**config.mk**
```make
export PLATFORM = asap7
export DESIGN_NAME = demux_rr_scheduler
export DESIGN_NICKNAME = d
export VERILOG_FILES = /design/src/rtl/demux_pkg.sv /design/src/rtl/rr_pick.sv /design/src/rtl/demux_rr_scheduler.sv
export SDC_FILE = /design/constraint.sdc
export NUM_CORES = 1
export LEC_CHECK = 0
export ABC_CLOCK_PERIOD_IN_PS = 1040
export BUFFER_PORTS_ARGS = -buffer_cell BUFx2_ASAP7_75t_R
export CORE_AREA = 1.2 1.2 10.5 10.7
export CORNER = WC
export DETAILED_ROUTE_END_ITERATION = 8
export DIE_AREA = 0 0 11.7 11.9
export GPL_TIMING_DRIVEN = 1
export PLACE_DENSITY_LB_ADDON = 0.2
export SLEW_MARGIN = 40
export SYNTH_ARGS = -nofsm -noshare
export SYNTH_HDL_FRONTEND = slang
export SYNTH_HIERARCHICAL = 1
export SYNTH_MINIMUM_KEEP_SIZE = 0
export SYNTH_SLANG_ARGS = --single-unit
```
**constraint.sdc**
```tcl
# times in ps, capacitances in fF
create_clock -name CLK -period 1040 [get_ports CLK]
set_input_delay 52 -clock CLK [delete_from_list [all_inputs] [get_ports CLK]]
set_output_delay 52 -clock CLK [all_outputs]
set_load 0.5 [all_outputs]
```
**src/rtl/demux_pkg.sv**
```systemverilog
// Shared constants and state encoding for the round-robin demux scheduler.
package demux_pkg;

    localparam int N       = 8;
    localparam int SELW    = $clog2(N);
    localparam int DWELL_W = 8;

    typedef enum logic [1:0] {
        IDLE  = 2'd0,
        ARB   = 2'd1,
        GRANT = 2'd2,
        GAP   = 2'd3
    } state_t;

endpackage

```
**src/rtl/rr_pick.sv**
```systemverilog
// Combinational round-robin finder: first asserted request at or after ptr,
// wrapping modulo N. Rotate so ptr sits at bit 0, take the lowest set bit,
// then add ptr back (the SELW-bit add wraps for free since N is a power of two).
module rr_pick
    import demux_pkg::*;
#(
    parameter  int NREQ  = N,
    localparam int PSELW = $clog2(NREQ)
) (
    input  logic [NREQ-1:0]  req,
    input  logic [PSELW-1:0] ptr,
    output logic             valid,
    output logic [PSELW-1:0] idx
);

    logic [NREQ-1:0]  rot;
    logic [PSELW-1:0] ofs;

    // rotate requests right by ptr
    for (genvar i = 0; i < NREQ; i++) begin : g_rot
        assign rot[i] = req[PSELW'(i) + ptr];
    end

    // priority-encode the rotated vector, lowest index wins
    always_comb begin
        ofs = '0;
        for (int i = NREQ - 1; i >= 0; i--) begin
            if (rot[i]) ofs = PSELW'(i);
        end
    end

    assign valid = |req;
    assign idx   = ofs + ptr;

endmodule

```
**src/rtl/demux_rr_scheduler.sv**
```systemverilog
// Round-robin scheduler in front of a 1-to-N demux: each winner holds the
// demux for DWELL cycles (or until it drops its request), followed by a
// one-cycle gap with D forced low and SEL held so the demux never glitches.
module demux_rr_scheduler
    import demux_pkg::*;
#(
    parameter int DWELL = 4
) (
    input  logic            CLK,
    input  logic            RESET,
    input  logic            EN,
    input  logic [N-1:0]    REQ,
    input  logic            DIN,
    output logic [SELW-1:0] SEL,
    output logic            D,
    output logic [N-1:0]    GNT,
    output logic            BUSY,
    output logic            DONE
);

    state_t               state, state_nxt;
    logic [DWELL_W-1:0]   cnt, cnt_nxt;
    logic [SELW-1:0]      ptr, ptr_nxt;
    logic [SELW-1:0]      sel_nxt;
    logic [N-1:0]         gnt_nxt;
    logic                 pick_vld;
    logic [SELW-1:0]      pick_idx;
    logic                 in_grant;
    logic                 req_held;

    rr_pick #(.NREQ(N)) u_pick (
        .req   (REQ),
        .ptr   (ptr),
        .valid (pick_vld),
        .idx   (pick_idx)
    );

    assign in_grant = (state == GRANT);
    assign req_held = REQ[SEL];

    // state, select, grant, counter and pointer registers
    always_ff @(posedge CLK) begin
        if (RESET) begin
            state <= IDLE;
            SEL   <= '0;
            GNT   <= '0;
            cnt   <= '0;
            ptr   <= '0;
        end else begin
            state <= state_nxt;
            SEL   <= sel_nxt;
            GNT   <= gnt_nxt;
            cnt   <= cnt_nxt;
            ptr   <= ptr_nxt;
        end
    end

    // next-state logic; SEL only moves on ARB->GRANT, pointer only on GRANT exit
    always_comb begin
        state_nxt = state;
        sel_nxt   = SEL;
        gnt_nxt   = GNT;
        cnt_nxt   = cnt;
        ptr_nxt   = ptr;
        case (state)
            IDLE: begin
                if (EN && |REQ) state_nxt = ARB;
            end
            ARB: begin
                if (pick_vld) begin
                    sel_nxt   = pick_idx;
                    gnt_nxt   = N'(1) << pick_idx;
                    cnt_nxt   = DWELL_W'(DWELL - 1);
                    state_nxt = GRANT;
                end else begin
                    state_nxt = IDLE;
                end
            end
            GRANT: begin
                // early release and dwell expiry both end the grant the same way
                if (!req_held || cnt == '0) begin
                    gnt_nxt   = '0;
                    ptr_nxt   = SEL + SELW'(1);
                    state_nxt = GAP;
                end else begin
                    cnt_nxt = cnt - DWELL_W'(1);
                end
            end
            GAP: begin
                state_nxt = (EN && |REQ) ? ARB : IDLE;
            end
            default: state_nxt = IDLE;
        endcase
    end

    // data gating and status flags
    assign D    = in_grant & DIN;
    assign BUSY = (state != IDLE);
    assign DONE = in_grant && (cnt == '0) && req_held;

endmodule

```
==> results_tabular.tex, run 1 <==
\begin{tabular}{lr}
\hline
Metric & Value \\
\hline
\multicolumn{2}{l}{\textbf{Status}} \\
Outcome & complete, no violations \\
\multicolumn{2}{l}{\textbf{CTS}} \\
CTS Buf Count & 3 \\
Clock insertion delay at the later pin of the skew report & 73 ps \\
Number of setup buffers added after CTS & 0 \\
Root buffer selected by CTS & BUFx2 \\
Clock tree from TritonCTS & done \\
Clock transition at the registers of the reported paths & 63 ps \\
Total of cells resized after clock tree synthesis & 0 \\
Number of buffers on the longest clock path & 2 \\
Hold-fix buffers, CTS & 0 \\
CTS H-Tree Depth & 1 \\
Total clock sinks & 24 \\
\multicolumn{2}{l}{\textbf{Timing}} \\
Setup repair after global routing missed its margin & false \\
Achievable Freq & 1280 MHz \\
Clock period minus worst slack & 781 ps \\
Final period util & 0.751 \\
Worst-case hold slack & 35.7 ps \\
Hold violation total from the final report & 0 \\
Remaining max-slew budget at the tightest pin & 0.503 \\
Setup violation total in the final timing report & 0 \\
Final worst clock skew & 7.14 ps \\
Number of pins with negative max-slew slack in the final report & 0 \\
Slew at the pin closest to its max-slew limit & 159 ps \\
Total Neg Setup Slack & 0 ps \\
\multicolumn{2}{l}{\textbf{Power and ir drop}} \\
Power density normalized to cell area & 2070 nW/um\^{}2 \\
Internal Dissipation & 0.0000450 W \\
Combinational share of power & 0.517 \\
Static Leakage & 434 nW \\
Max rail drop VDD & 0.000620 V \\
Sw frac & 0.390 \\
Clock share of power & 0.136 \\
Post-layout power & 0.0000745 W \\
Net switching power figure & 0.0000290 W \\
Sequential fraction of design power & 0.347 \\
\multicolumn{2}{l}{\textbf{Synth}} \\
Netlist area before placement & 33.7 um\^{}2 \\
Dominant combinational cell family by area after synthesis & simple AND/OR/NAND/NOR gates \\
Cell count after synthesis & 298 \\
Fraction of synthesized cell area in xor and xnor cells & 0.0428 \\
Top cell type's share of synthesized area & 0.208 \\
Flip-flop and latch count after synthesis & 24 \\
Sequential area share after synthesis & 0.208 \\
Number of distinct library cell variants in the gate-level netlist after synthesis & 39 \\
Largest cells by area after synthesis & DFFHQNx1, OA211x2, NAND2x1, OR3x1, AO21x1 \\
Post-Synthesis Net Count & 311 \\
Area fraction in and, or, nand and nor cells after synthesis & 0.340 \\
Biggest area consumer among synthesized cells & DFFHQNx1 \\
Share of the synthesized area in compound gates (AO/OA/AOI/OAI) & 0.284 \\
Synth warnings & 33 \\
Average cell area after synthesis & 0.113 um\^{}2 \\
Share of synthesized cell area in full adder, half adder and majority cells & 0.00994 \\
\multicolumn{2}{l}{\textbf{Setup path}} \\
Startpoint kind of the worst setup timing path & register \\
Kind of end point of the critical path & register \\
Maximum net fanout on the critical path & 25 \\
Data arrival time at the worst-slack endpoint & 832 ps \\
Required time worst endpoint & 1091 ps \\
Crit path kind & reg -> reg \\
Capture point of the worst reg-to-reg path & GNT[6] \\
Reg2Reg Setup Slack & 259 ps \\
Worst R2R Start & ptr[0] \\
Length in cells of the worst reg-to-reg path & 15 \\
\multicolumn{2}{l}{\textbf{Min path}} \\
Worst hold path type & in -> reg \\
Launch instance of the worst min-delay path & RESET \\
Sink of the worst hold path & GNT[1] \\
Cell count of the worst hold path & 2 \\
\multicolumn{2}{l}{\textbf{Drt}} \\
Sum of M3 wire segment lengths after detailed routing & 324 um \\
Via density & 6.90 \\
M4 wirelength from detailed routing & 49 um \\
M2 layer wirelength in the final routing & 274 um \\
Drt drc & 0 \\
WL per Instance & 1.78 um \\
Drt initial violations & 81 \\
Number of iterations in the first detailed-routing pass & 3 \\
Remaining antenna violation count after routing & 0 \\
Routed via count & 2574 \\
Overall routed net length & 665 um \\
\multicolumn{2}{l}{\textbf{Global routing}} \\
Via count of the first global-routing pass & 2364 \\
Remaining global-route overflow & 0 \\
Maximum number of pins on one net before global-route repair & 26 \\
Wire length of the first global-routing pass & 1.08 mm \\
Tot GR Track Use & 0.0584 \\
\multicolumn{2}{l}{\textbf{Placed design}} \\
Dpl hpwl & 515 um \\
Count of input and output buffers & 25 \\
Placer congestion estimate & 0.592 \\
Number of cells after detailed placement & 369 \\
\multicolumn{2}{l}{\textbf{Final layout}} \\
Antenna cells & 0 \\
Footprint of the multi-input gates & 22.8 um\^{}2 \\
Share of final-layout standard cells stronger than drive strength 1 & 0.354 \\
Cell Count, Final, Fillers Out & 373 \\
Area growth, synth to finish & 6.83\% \\
Fill cell instance count of the final layout & 480 \\
Reg area & 7.00 um\^{}2 \\
Layout Nets & 319 \\
\multicolumn{2}{l}{\textbf{Floorplan}} \\
Number of top-level pins & 26 \\
Initial cell density of the core & 0.398 \\
Core box area & 84.8 um\^{}2 \\
Cell Rows & 34 \\
Die Y-Extent & 11.9 um \\
Die ar. & 139 um\^{}2 \\
Die extent in x & 11.7 um \\
\multicolumn{2}{l}{\textbf{Job}} \\
Max-cap violation count & 0 \\
\hline
\end{tabular}
registers in the layout (all words and copies together) (netlist names):
| register | count |
|---|---|
| ptr | 3 |
| SEL | 3 |
| cnt | 8 |
| GNT | 8 |
| state | 2 |
cells in the final DEF (no fill, tap or decap), types with 3 or more instances in the layout:
cell      instances
OA21x2            6
OAI21x1           6
OA211x2          31
OR3x1            22
NOR2x1           16
AND2x2            7
NAND2x1          28
INVx2             5
XNOR2x2           7
NOR3x1            7
AND3x1           11
AOI21x1           8
OR2x2             9
BUFx2            29
INVx1            27
AO21x1           20
AO32x1            3
AND4x1            6
DFFHQNx1         24
OR4x1             6
metrics by stage:
stage / worst slack (ps) / utilization / area (um^2)
after detailed placement: 273 / 0.421 / 35.7
after global placement: 209 / 0.417 / 35.3
after global routing: 229 / 0.425 / 36.0
final: 259 / 0.425 / 36.0
after CTS: 257 / 0.425 / 36.0
after floorplan: 315 / - / 33.7
synthesized netlist by cell type, drive strengths merged:
library cell,n
AOI21,8
MAJ,1
OR3,23
DFFHQN,24
OA221,1
OA21,6
AOI211,2
AND2,8
XOR2,2
OA211,31
NOR2,16
AO211,1
XNOR2,7
OR2,9
AO21,20
AND5,2
INV,34
AOI221,1
NAND2,28
AO32,3
AND3,11
FA,1
NAND3,1
OAI22,2
OR5,2
AND4,7
NOR3,7
AO221,2
BUF,26
OAI21,6
OR4,6
layout make-up:
class / instances / area share
well taps: 68 / 0.0550
inverters: 34 / 0.0457
multi-input cells: 214 / 0.633
flip-flops and latches: 24 / 0.194
repair buffers: 29 / 0.0623
clock buffers: 4 / 0.00931
routing by layer:
metal	share of wire	vias to the layer above	track usage
M5	0.026	0	0.00998
M2	0.41	1387	0.134
M4	0.074	17	0.0176
M3	0.49	110	0.120
M6	0	0	0
M1	-	1060	-
M7	0	-	0
kinds of logic (layout without fill, tap and decap cells):
logic type      Yosys count  after routing
simple gates            120            120
compound gates           83             83
buf+inv                  60             67
flops                    24             24
xor+xnor                  9              9
fa+ha+maj                 2              2
worst max-delay path: stages (launching register included):
cell and delay [ps]:
DFFHQNx1 92, INVx2 69, BUFx2 72, NAND2x1 26, XNOR2x2 52, NOR3x1 27
OR2x2 42, AO221x1 46, AO32x1 54, FAx1 42, XOR2x2 51, XNOR2x2 59
INVx1 26, OR3x1 44, AO21x1 36, AOI21x1 17
worst max path at each step:
stage,end,depth (start not counted),from
after floorplan,GNT[2],15,ptr[0]
final,GNT[6],15,ptr[0]
after global placement,GNT[2],14,ptr[0]
after global routing,GNT[6],15,ptr[0]
after CTS,GNT[6],15,ptr[0]
after detailed placement,GNT[6],15,ptr[0]
power by group through the flow:
stage / clock network, W / logic (W) / registers (W)
after detailed placement: 0 / 0.0000385 / 0.0000268
after CTS: 0.0000106 / 0.0000386 / 0.0000259
final: 0.0000101 / 0.0000385 / 0.0000259
after global placement: 0 / 0.0000381 / 0.0000267
after global routing: 0.0000111 / 0.0000407 / 0.0000260
after floorplan: 0 / 0.0000363 / 0.0000259
Note: power is estimated with default switching activity, not from simulation.
==> run 2: changes to the inputs <==
ABC_CLOCK_PERIOD_IN_PS = 808   (was 1040)
clock period = 808 ps   (was 1040 ps; I/O delays follow)
==> run 2 against run 1 <==
Net effect: combinational power rose by 28%; setup slack got worse by 220 ps; critical endpoint unchanged; maximum frequency rose by 2.1%; routed wire length fell by 0.15%; sequential share of layout area rose by 0.071 points; register-to-register slack got worse by 220 ps.
==> results_tabular.tex, run 2 (synthesized netlist as in run 1, its figures left out) <==
\begin{tabular}{lr}
\hline
Metric & Value \\
\hline
\multicolumn{2}{l}{\textbf{Setup path}} \\
Crit path kind & reg -> reg \\
Startpoint kind of the worst setup timing path & register \\
Required time worst endpoint & 859 ps \\
Kind of end point of the critical path & register \\
Data arrival time at the worst-slack endpoint & 816 ps \\
Maximum net fanout on the critical path & 8 \\
\multicolumn{2}{l}{\textbf{Drt}} \\
M4 wirelength from detailed routing & 47 um \\
M2 layer wirelength in the final routing & 282 um \\
Routed via count & 2605 \\
Drt drc & 0 \\
Sum of M3 wire segment lengths after detailed routing & 318 um \\
WL per Instance & 1.78 um \\
Remaining antenna violation count after routing & 0 \\
Via density & 6.98 \\
Overall routed net length & 664 um \\
Drt initial violations & 85 \\
Number of iterations in the first detailed-routing pass & 3 \\
\multicolumn{2}{l}{\textbf{Power and ir drop}} \\
Power density normalized to cell area & 2610 nW/um\^{}2 \\
Max rail drop VDD & 0.000768 V \\
Static Leakage & 433 nW \\
Post-layout power & 0.0000937 W \\
\multicolumn{2}{l}{\textbf{Placed design}} \\
Count of input and output buffers & 25 \\
Placer congestion estimate & 0.571 \\
Dpl hpwl & 513 um \\
Post-place instance area & 35.7 um\^{}2 \\
\multicolumn{2}{l}{\textbf{Global routing}} \\
Tot GR Track Use & 0.0577 \\
Remaining global-route overflow & 0 \\
Via count of the first global-routing pass & 2341 \\
Wire length of the first global-routing pass & 1.06 mm \\
Maximum number of pins on one net before global-route repair & 34 \\
\multicolumn{2}{l}{\textbf{Final layout}} \\
Share of final-layout standard cells stronger than drive strength 1 & 0.348 \\
Largest registers in the final layout & GNT (8), cnt (8) \\
Layout Nets & 320 \\
Antenna cells & 0 \\
Fill cell instance count of the final layout & 466 \\
Final core utilization & 0.423 \\
Reg area & 7.00 um\^{}2 \\
Top library cells by usage in the layout, fill and taps aside & OA211x2, BUFx2, INVx1 \\
Post-Layout Inst Area & 35.9 um\^{}2 \\
Leading cell type in the layout, fill and taps excluded & OA211x2 \\
Footprint of the multi-input gates & 22.8 um\^{}2 \\
Area growth, synth to finish & 6.44\% \\
\multicolumn{2}{l}{\textbf{Timing}} \\
Achievable Freq & 1310 MHz \\
Final period util & 0.947 \\
Setup repair after global routing missed its margin & false \\
Slew at the pin closest to its max-slew limit & 161 ps \\
Final worst clock skew & 6.12 ps \\
Total Neg Setup Slack & 0 ps \\
Remaining max-slew budget at the tightest pin & 0.497 \\
Number of pins with negative max-slew slack in the final report & 0 \\
Setup violation total in the final timing report & 0 \\
Hold violation total from the final report & 0 \\
Clock period minus worst slack & 765 ps \\
\multicolumn{2}{l}{\textbf{CTS}} \\
Clock insertion delay at the later pin of the skew report & 73 ps \\
Root buffer selected by CTS & BUFx2 \\
Number of buffers on the longest clock path & 2 \\
Total clock sinks & 24 \\
Number of setup buffers added after CTS & 0 \\
Clock transition at the registers of the reported paths & 61 ps \\
CTS Buf Count & 3 \\
Hold-fix buffers, CTS & 0 \\
CTS H-Tree Depth & 1 \\
Total of cells resized after clock tree synthesis & 0 \\
Clock tree from TritonCTS & done \\
\multicolumn{2}{l}{\textbf{Floorplan}} \\
Core box area & 84.8 um\^{}2 \\
Cell Rows & 34 \\
Die Y-Extent & 11.9 um \\
Die ar. & 139 um\^{}2 \\
Number of top-level pins & 26 \\
Initial cell density of the core & 0.398 \\
Die extent in x & 11.7 um \\
\multicolumn{2}{l}{\textbf{Status}} \\
Outcome & complete, no violations \\
\multicolumn{2}{l}{\textbf{Job}} \\
Max-cap violation count & 0 \\
\multicolumn{2}{l}{\textbf{Min path}} \\
Worst hold path type & in -> reg \\
\hline
\end{tabular}
[run 2: cell types whose count changed in the layout (fill, tap and decap cells not counted)]
cell	delta
BUFx4f	-2
INVx2	-2
BUFx5	+1
BUFx2	+1
BUFx6f	-1
BUFx3	+1
INVx1	+2
[run 2: power by group]
part           internal (W)  switching (W)
logic             0.0000224      0.0000266
clock network    0.00000302     0.00000805
registers         0.0000308     0.00000238
total             0.0000562      0.0000371
[run 2: final timing paths]
path | startpoint | endpoint | slack, ps | cells after the start
hold / removal | RESET | GNT[7] | 26 | 2
setup / recovery | ptr[2] | GNT[6] | 43 | 14
setup reg to reg | ptr[2] | GNT[6] | 43 | 14
hold reg to reg | cnt[7] | cnt[7] | 78 | 1
[run 2: routing by layer]
| metal | part of all wire | up-vias | GRT usage |
|---|---|---|---|
| M7 | 0 | - | 0 |
| M6 | 0 | 0 | 0 |
| M5 | 0.024 | 0 | 0.0106 |
| M4 | 0.071 | 19 | 0.0161 |
| M3 | 0.48 | 113 | 0.116 |
| M2 | 0.42 | 1413 | 0.136 |
| M1 | - | 1060 | - |
[run 2: cell type report]
class / count / share of cell area
multi-input cells: 214 / 0.636
flip-flops and latches: 24 / 0.195
well taps: 68 / 0.0552
repair buffers: 30 / 0.0630
inverters: 34 / 0.0451
clock buffers: 3 / 0.00609
[run 2: worst max-delay path: stages (launching register included)]
cell      delay (ps)
DFFHQNx1          97
INVx1             69
INVx4             32
OA211x2           65
NOR3x1            48
NOR2x1            47
AO221x1           51
AO32x1            53
FAx1              41
XOR2x2            50
XNOR2x2           59
INVx1             28
OR3x1             46
AO21x1            36
AOI21x1           17
[run 2: per-stage QoR]
step / hold slack [ps] / setup slack [ps] / std cells
after global routing: 25.2 / 12.6 / 373
final: 25.9 / 42.6 / 373
after global placement: 78.4 / 52.7 / 368
after detailed placement: 80.3 / 50.8 / 370
after CTS: 25.3 / 38.9 / 373
after floorplan: 75.6 / 83.5 / 298
==> run 3: changes to the inputs <==
CORE_AREA = 1.2 1.2 9.1 12.4   (was 1.2 1.2 10.5 10.7)
DIE_AREA = 0 0 10.3 13.6   (was 0 0 11.7 11.9)
PLACE_DENSITY = 0.66   (was unset)
PLACE_DENSITY_LB_ADDON = unset   (was 0.2)
==> run 3 against run 2 <==
Net effect: sequential cell count unchanged; setup slack improved by 20 ps; critical path depth increased by 1; count of clock-buffer cells in the layout unchanged; hold slack got worse by 1.1 ps; routed wire length increased by 5.0%; via count increased by 2.9%; maximum frequency increased by 2.7%; sequential power about the same; final area increased by 1.0%; register-to-register slack improved by 20 ps; largest power group unchanged.
==> results_tabular.tex, run 3 (synthesized netlist as in run 1, its figures left out) <==
\begin{tabular}{lr}
\hline
Metric & Value \\
\hline
\multicolumn{2}{l}{\textbf{Floorplan}} \\
Die Y-Extent & 13.6 um \\
Die extent in x & 10.3 um \\
Number of top-level pins & 26 \\
Core box area & 84.6 um\^{}2 \\
Die ar. & 140 um\^{}2 \\
Cell Rows & 40 \\
Initial cell density of the core & 0.399 \\
\multicolumn{2}{l}{\textbf{Final layout}} \\
Reg area & 7.00 um\^{}2 \\
Final core utilization & 0.429 \\
Top library cells by usage in the layout, fill and taps aside & OA211x2, INVx1, NAND2x1 \\
Leading cell type in the layout, fill and taps excluded & OA211x2 \\
Fill cell instance count of the final layout & 451 \\
Footprint of the multi-input gates & 22.8 um\^{}2 \\
Largest registers in the final layout & GNT (8), cnt (8) \\
Area growth, synth to finish & 7.52\% \\
Cell Count, Final, Fillers Out & 384 \\
Antenna cells & 0 \\
Share of final-layout standard cells stronger than drive strength 1 & 0.345 \\
Layout Nets & 319 \\
\multicolumn{2}{l}{\textbf{Setup path}} \\
Data arrival time at the worst-slack endpoint & 801 ps \\
Kind of cell adding the most delay to the critical path & compound AO/OA/AOI/OAI gates \\
Kind of end point of the critical path & register \\
Crit path kind & reg -> reg \\
Number of buffer and inverter stages on the critical path & 3 \\
Stage delay of the slowest cell on the critical path & 79 ps \\
Reg2Reg Setup Slack & 63 ps \\
Cell chain of the critical path & INVx1 -> BUFx5 -> NAND2x1 -> OA211x2 -> NOR3x1 -> NOR2x1 -> AO221x1 -> AO32x1 -> FAx1 -> XOR2x2 -> XNOR2x2 -> INVx1 -> OR3x1 -> AO21x1 -> AOI21x1 \\
Required time worst endpoint & 863 ps \\
Startpoint of the worst setup timing path & ptr[0] \\
Capture point of the worst reg-to-reg path & GNT[6] \\
Worst R2R Start & ptr[0] \\
Cell with the largest stage delay on the worst path & DFFHQNx1 \\
Length in cells of the worst reg-to-reg path & 15 \\
Maximum net fanout on the critical path & 32 \\
Startpoint kind of the worst setup timing path & register \\
CP Capture Point & GNT[6] \\
Most frequent CP cell & INVx1 \\
Crit path depth & 15 \\
\multicolumn{2}{l}{\textbf{CTS}} \\
Clock transition at the registers of the reported paths & 38 ps \\
Number of buffers on the longest clock path & 2 \\
Total clock sinks & 24 \\
Total of cells resized after clock tree synthesis & 0 \\
Number of setup buffers added after CTS & 0 \\
Clock tree from TritonCTS & done \\
CTS Buf Count & 3 \\
Root buffer selected by CTS & BUFx4 \\
Hold-fix buffers, CTS & 0 \\
Clock insertion delay at the later pin of the skew report & 77 ps \\
CTS H-Tree Depth & 1 \\
\multicolumn{2}{l}{\textbf{Power and ir drop}} \\
Max rail drop VDD & 0.000708 V \\
Power density normalized to cell area & 2670 nW/um\^{}2 \\
Post-layout power & 0.0000968 W \\
Static Leakage & 433 nW \\
\multicolumn{2}{l}{\textbf{Timing}} \\
Final period util & 0.922 \\
Remaining max-slew budget at the tightest pin & 0.501 \\
Final worst clock skew & 3.96 ps \\
Setup violation total in the final timing report & 0 \\
Total Neg Setup Slack & 0 ps \\
Number of pins with negative max-slew slack in the final report & 0 \\
Setup WS post-layout & 62.9 ps \\
Slew at the pin closest to its max-slew limit & 160 ps \\
Clock period minus worst slack & 745 ps \\
Setup repair after global routing missed its margin & false \\
Achievable Freq & 1340 MHz \\
Hold violation total from the final report & 0 \\
\multicolumn{2}{l}{\textbf{Global routing}} \\
Remaining global-route overflow & 0 \\
Wire length of the first global-routing pass & 1.12 mm \\
Tot GR Track Use & 0.0602 \\
Via count of the first global-routing pass & 2450 \\
Maximum number of pins on one net before global-route repair & 33 \\
\multicolumn{2}{l}{\textbf{Placed design}} \\
Count of input and output buffers & 25 \\
Pre-CTS setup slack & 72.2 ps \\
Number of cells after detailed placement & 381 \\
Placer congestion estimate & 0.618 \\
Dpl hpwl & 540 um \\
\multicolumn{2}{l}{\textbf{Job}} \\
Max-cap violation count & 0 \\
\multicolumn{2}{l}{\textbf{Min path}} \\
Cell count of the worst hold path & 2 \\
Worst hold path type & in -> reg \\
\multicolumn{2}{l}{\textbf{Drt}} \\
Routed via count & 2680 \\
WL per Instance & 1.82 um \\
Overall routed net length & 697 um \\
Drt initial violations & 82 \\
Remaining antenna violation count after routing & 0 \\
M4 wirelength from detailed routing & 46 um \\
Sum of M3 wire segment lengths after detailed routing & 367 um \\
Number of iterations in the first detailed-routing pass & 3 \\
M2 layer wirelength in the final routing & 259 um \\
Via density & 6.98 \\
Drt drc & 0 \\
\multicolumn{2}{l}{\textbf{Status}} \\
Outcome & complete, no violations \\
\hline
\end{tabular}
-- run 3: cell count changes in the layout (fill, tap and decap cells not counted), sizes merged --
cell / before / now
BUF: 33 / 32
-- run 3: layout make-up --
class	count	area share
multi-input cells	214	0.629
flip-flops and latches	24	0.193
well taps	80	0.0643
repair buffers	29	0.0603
inverters	34	0.0446
clock buffers	3	0.00844
-- run 3: metal layers --
layer / GRT usage / vias to the layer above / share of wire
M7: 0 / - / 0
M6: 0 / 0 / 0
M2: 0.123 / 1473 / 0.37
M4: 0.0127 / 23 / 0.066
M5: 0.0233 / 0 / 0.034
M3: 0.132 / 126 / 0.53
M1: - / 1058 / -
-- run 3: stage by stage --
| stage | area, um^2 | hold slack (ps) |
|---|---|---|
| 6_report | 36.3 | 24.9 |
| 5_1_grt | 36.3 | 28.3 |
| 2_1_floorplan | 33.7 | 75.6 |
| 4_1_cts | 36.3 | 25.0 |
| 3_3_place_gp | 35.8 | 78.4 |
| 3_5_place_dp | 36.0 | 79.6 |
-- run 3: how the worst min path moves through the flow --
stage	startpoint	to	slack, ps
6_report	RESET	GNT[4]	25
4_1_cts	RESET	GNT[1]	25
2_1_floorplan	cnt[7]	cnt[7]	76
3_3_place_gp	cnt[7]	cnt[7]	78
3_5_place_dp	cnt[7]	cnt[7]	80
5_1_grt	RESET	GNT[0]	28
-- run 3: power breakdown --
part           switching [W]  internal, W  total [W]
Sequential        0.00000238    0.0000308  0.0000333
Combinational      0.0000274    0.0000223  0.0000500
Clock             0.00000820   0.00000529  0.0000135
Total              0.0000379    0.0000584  0.0000968
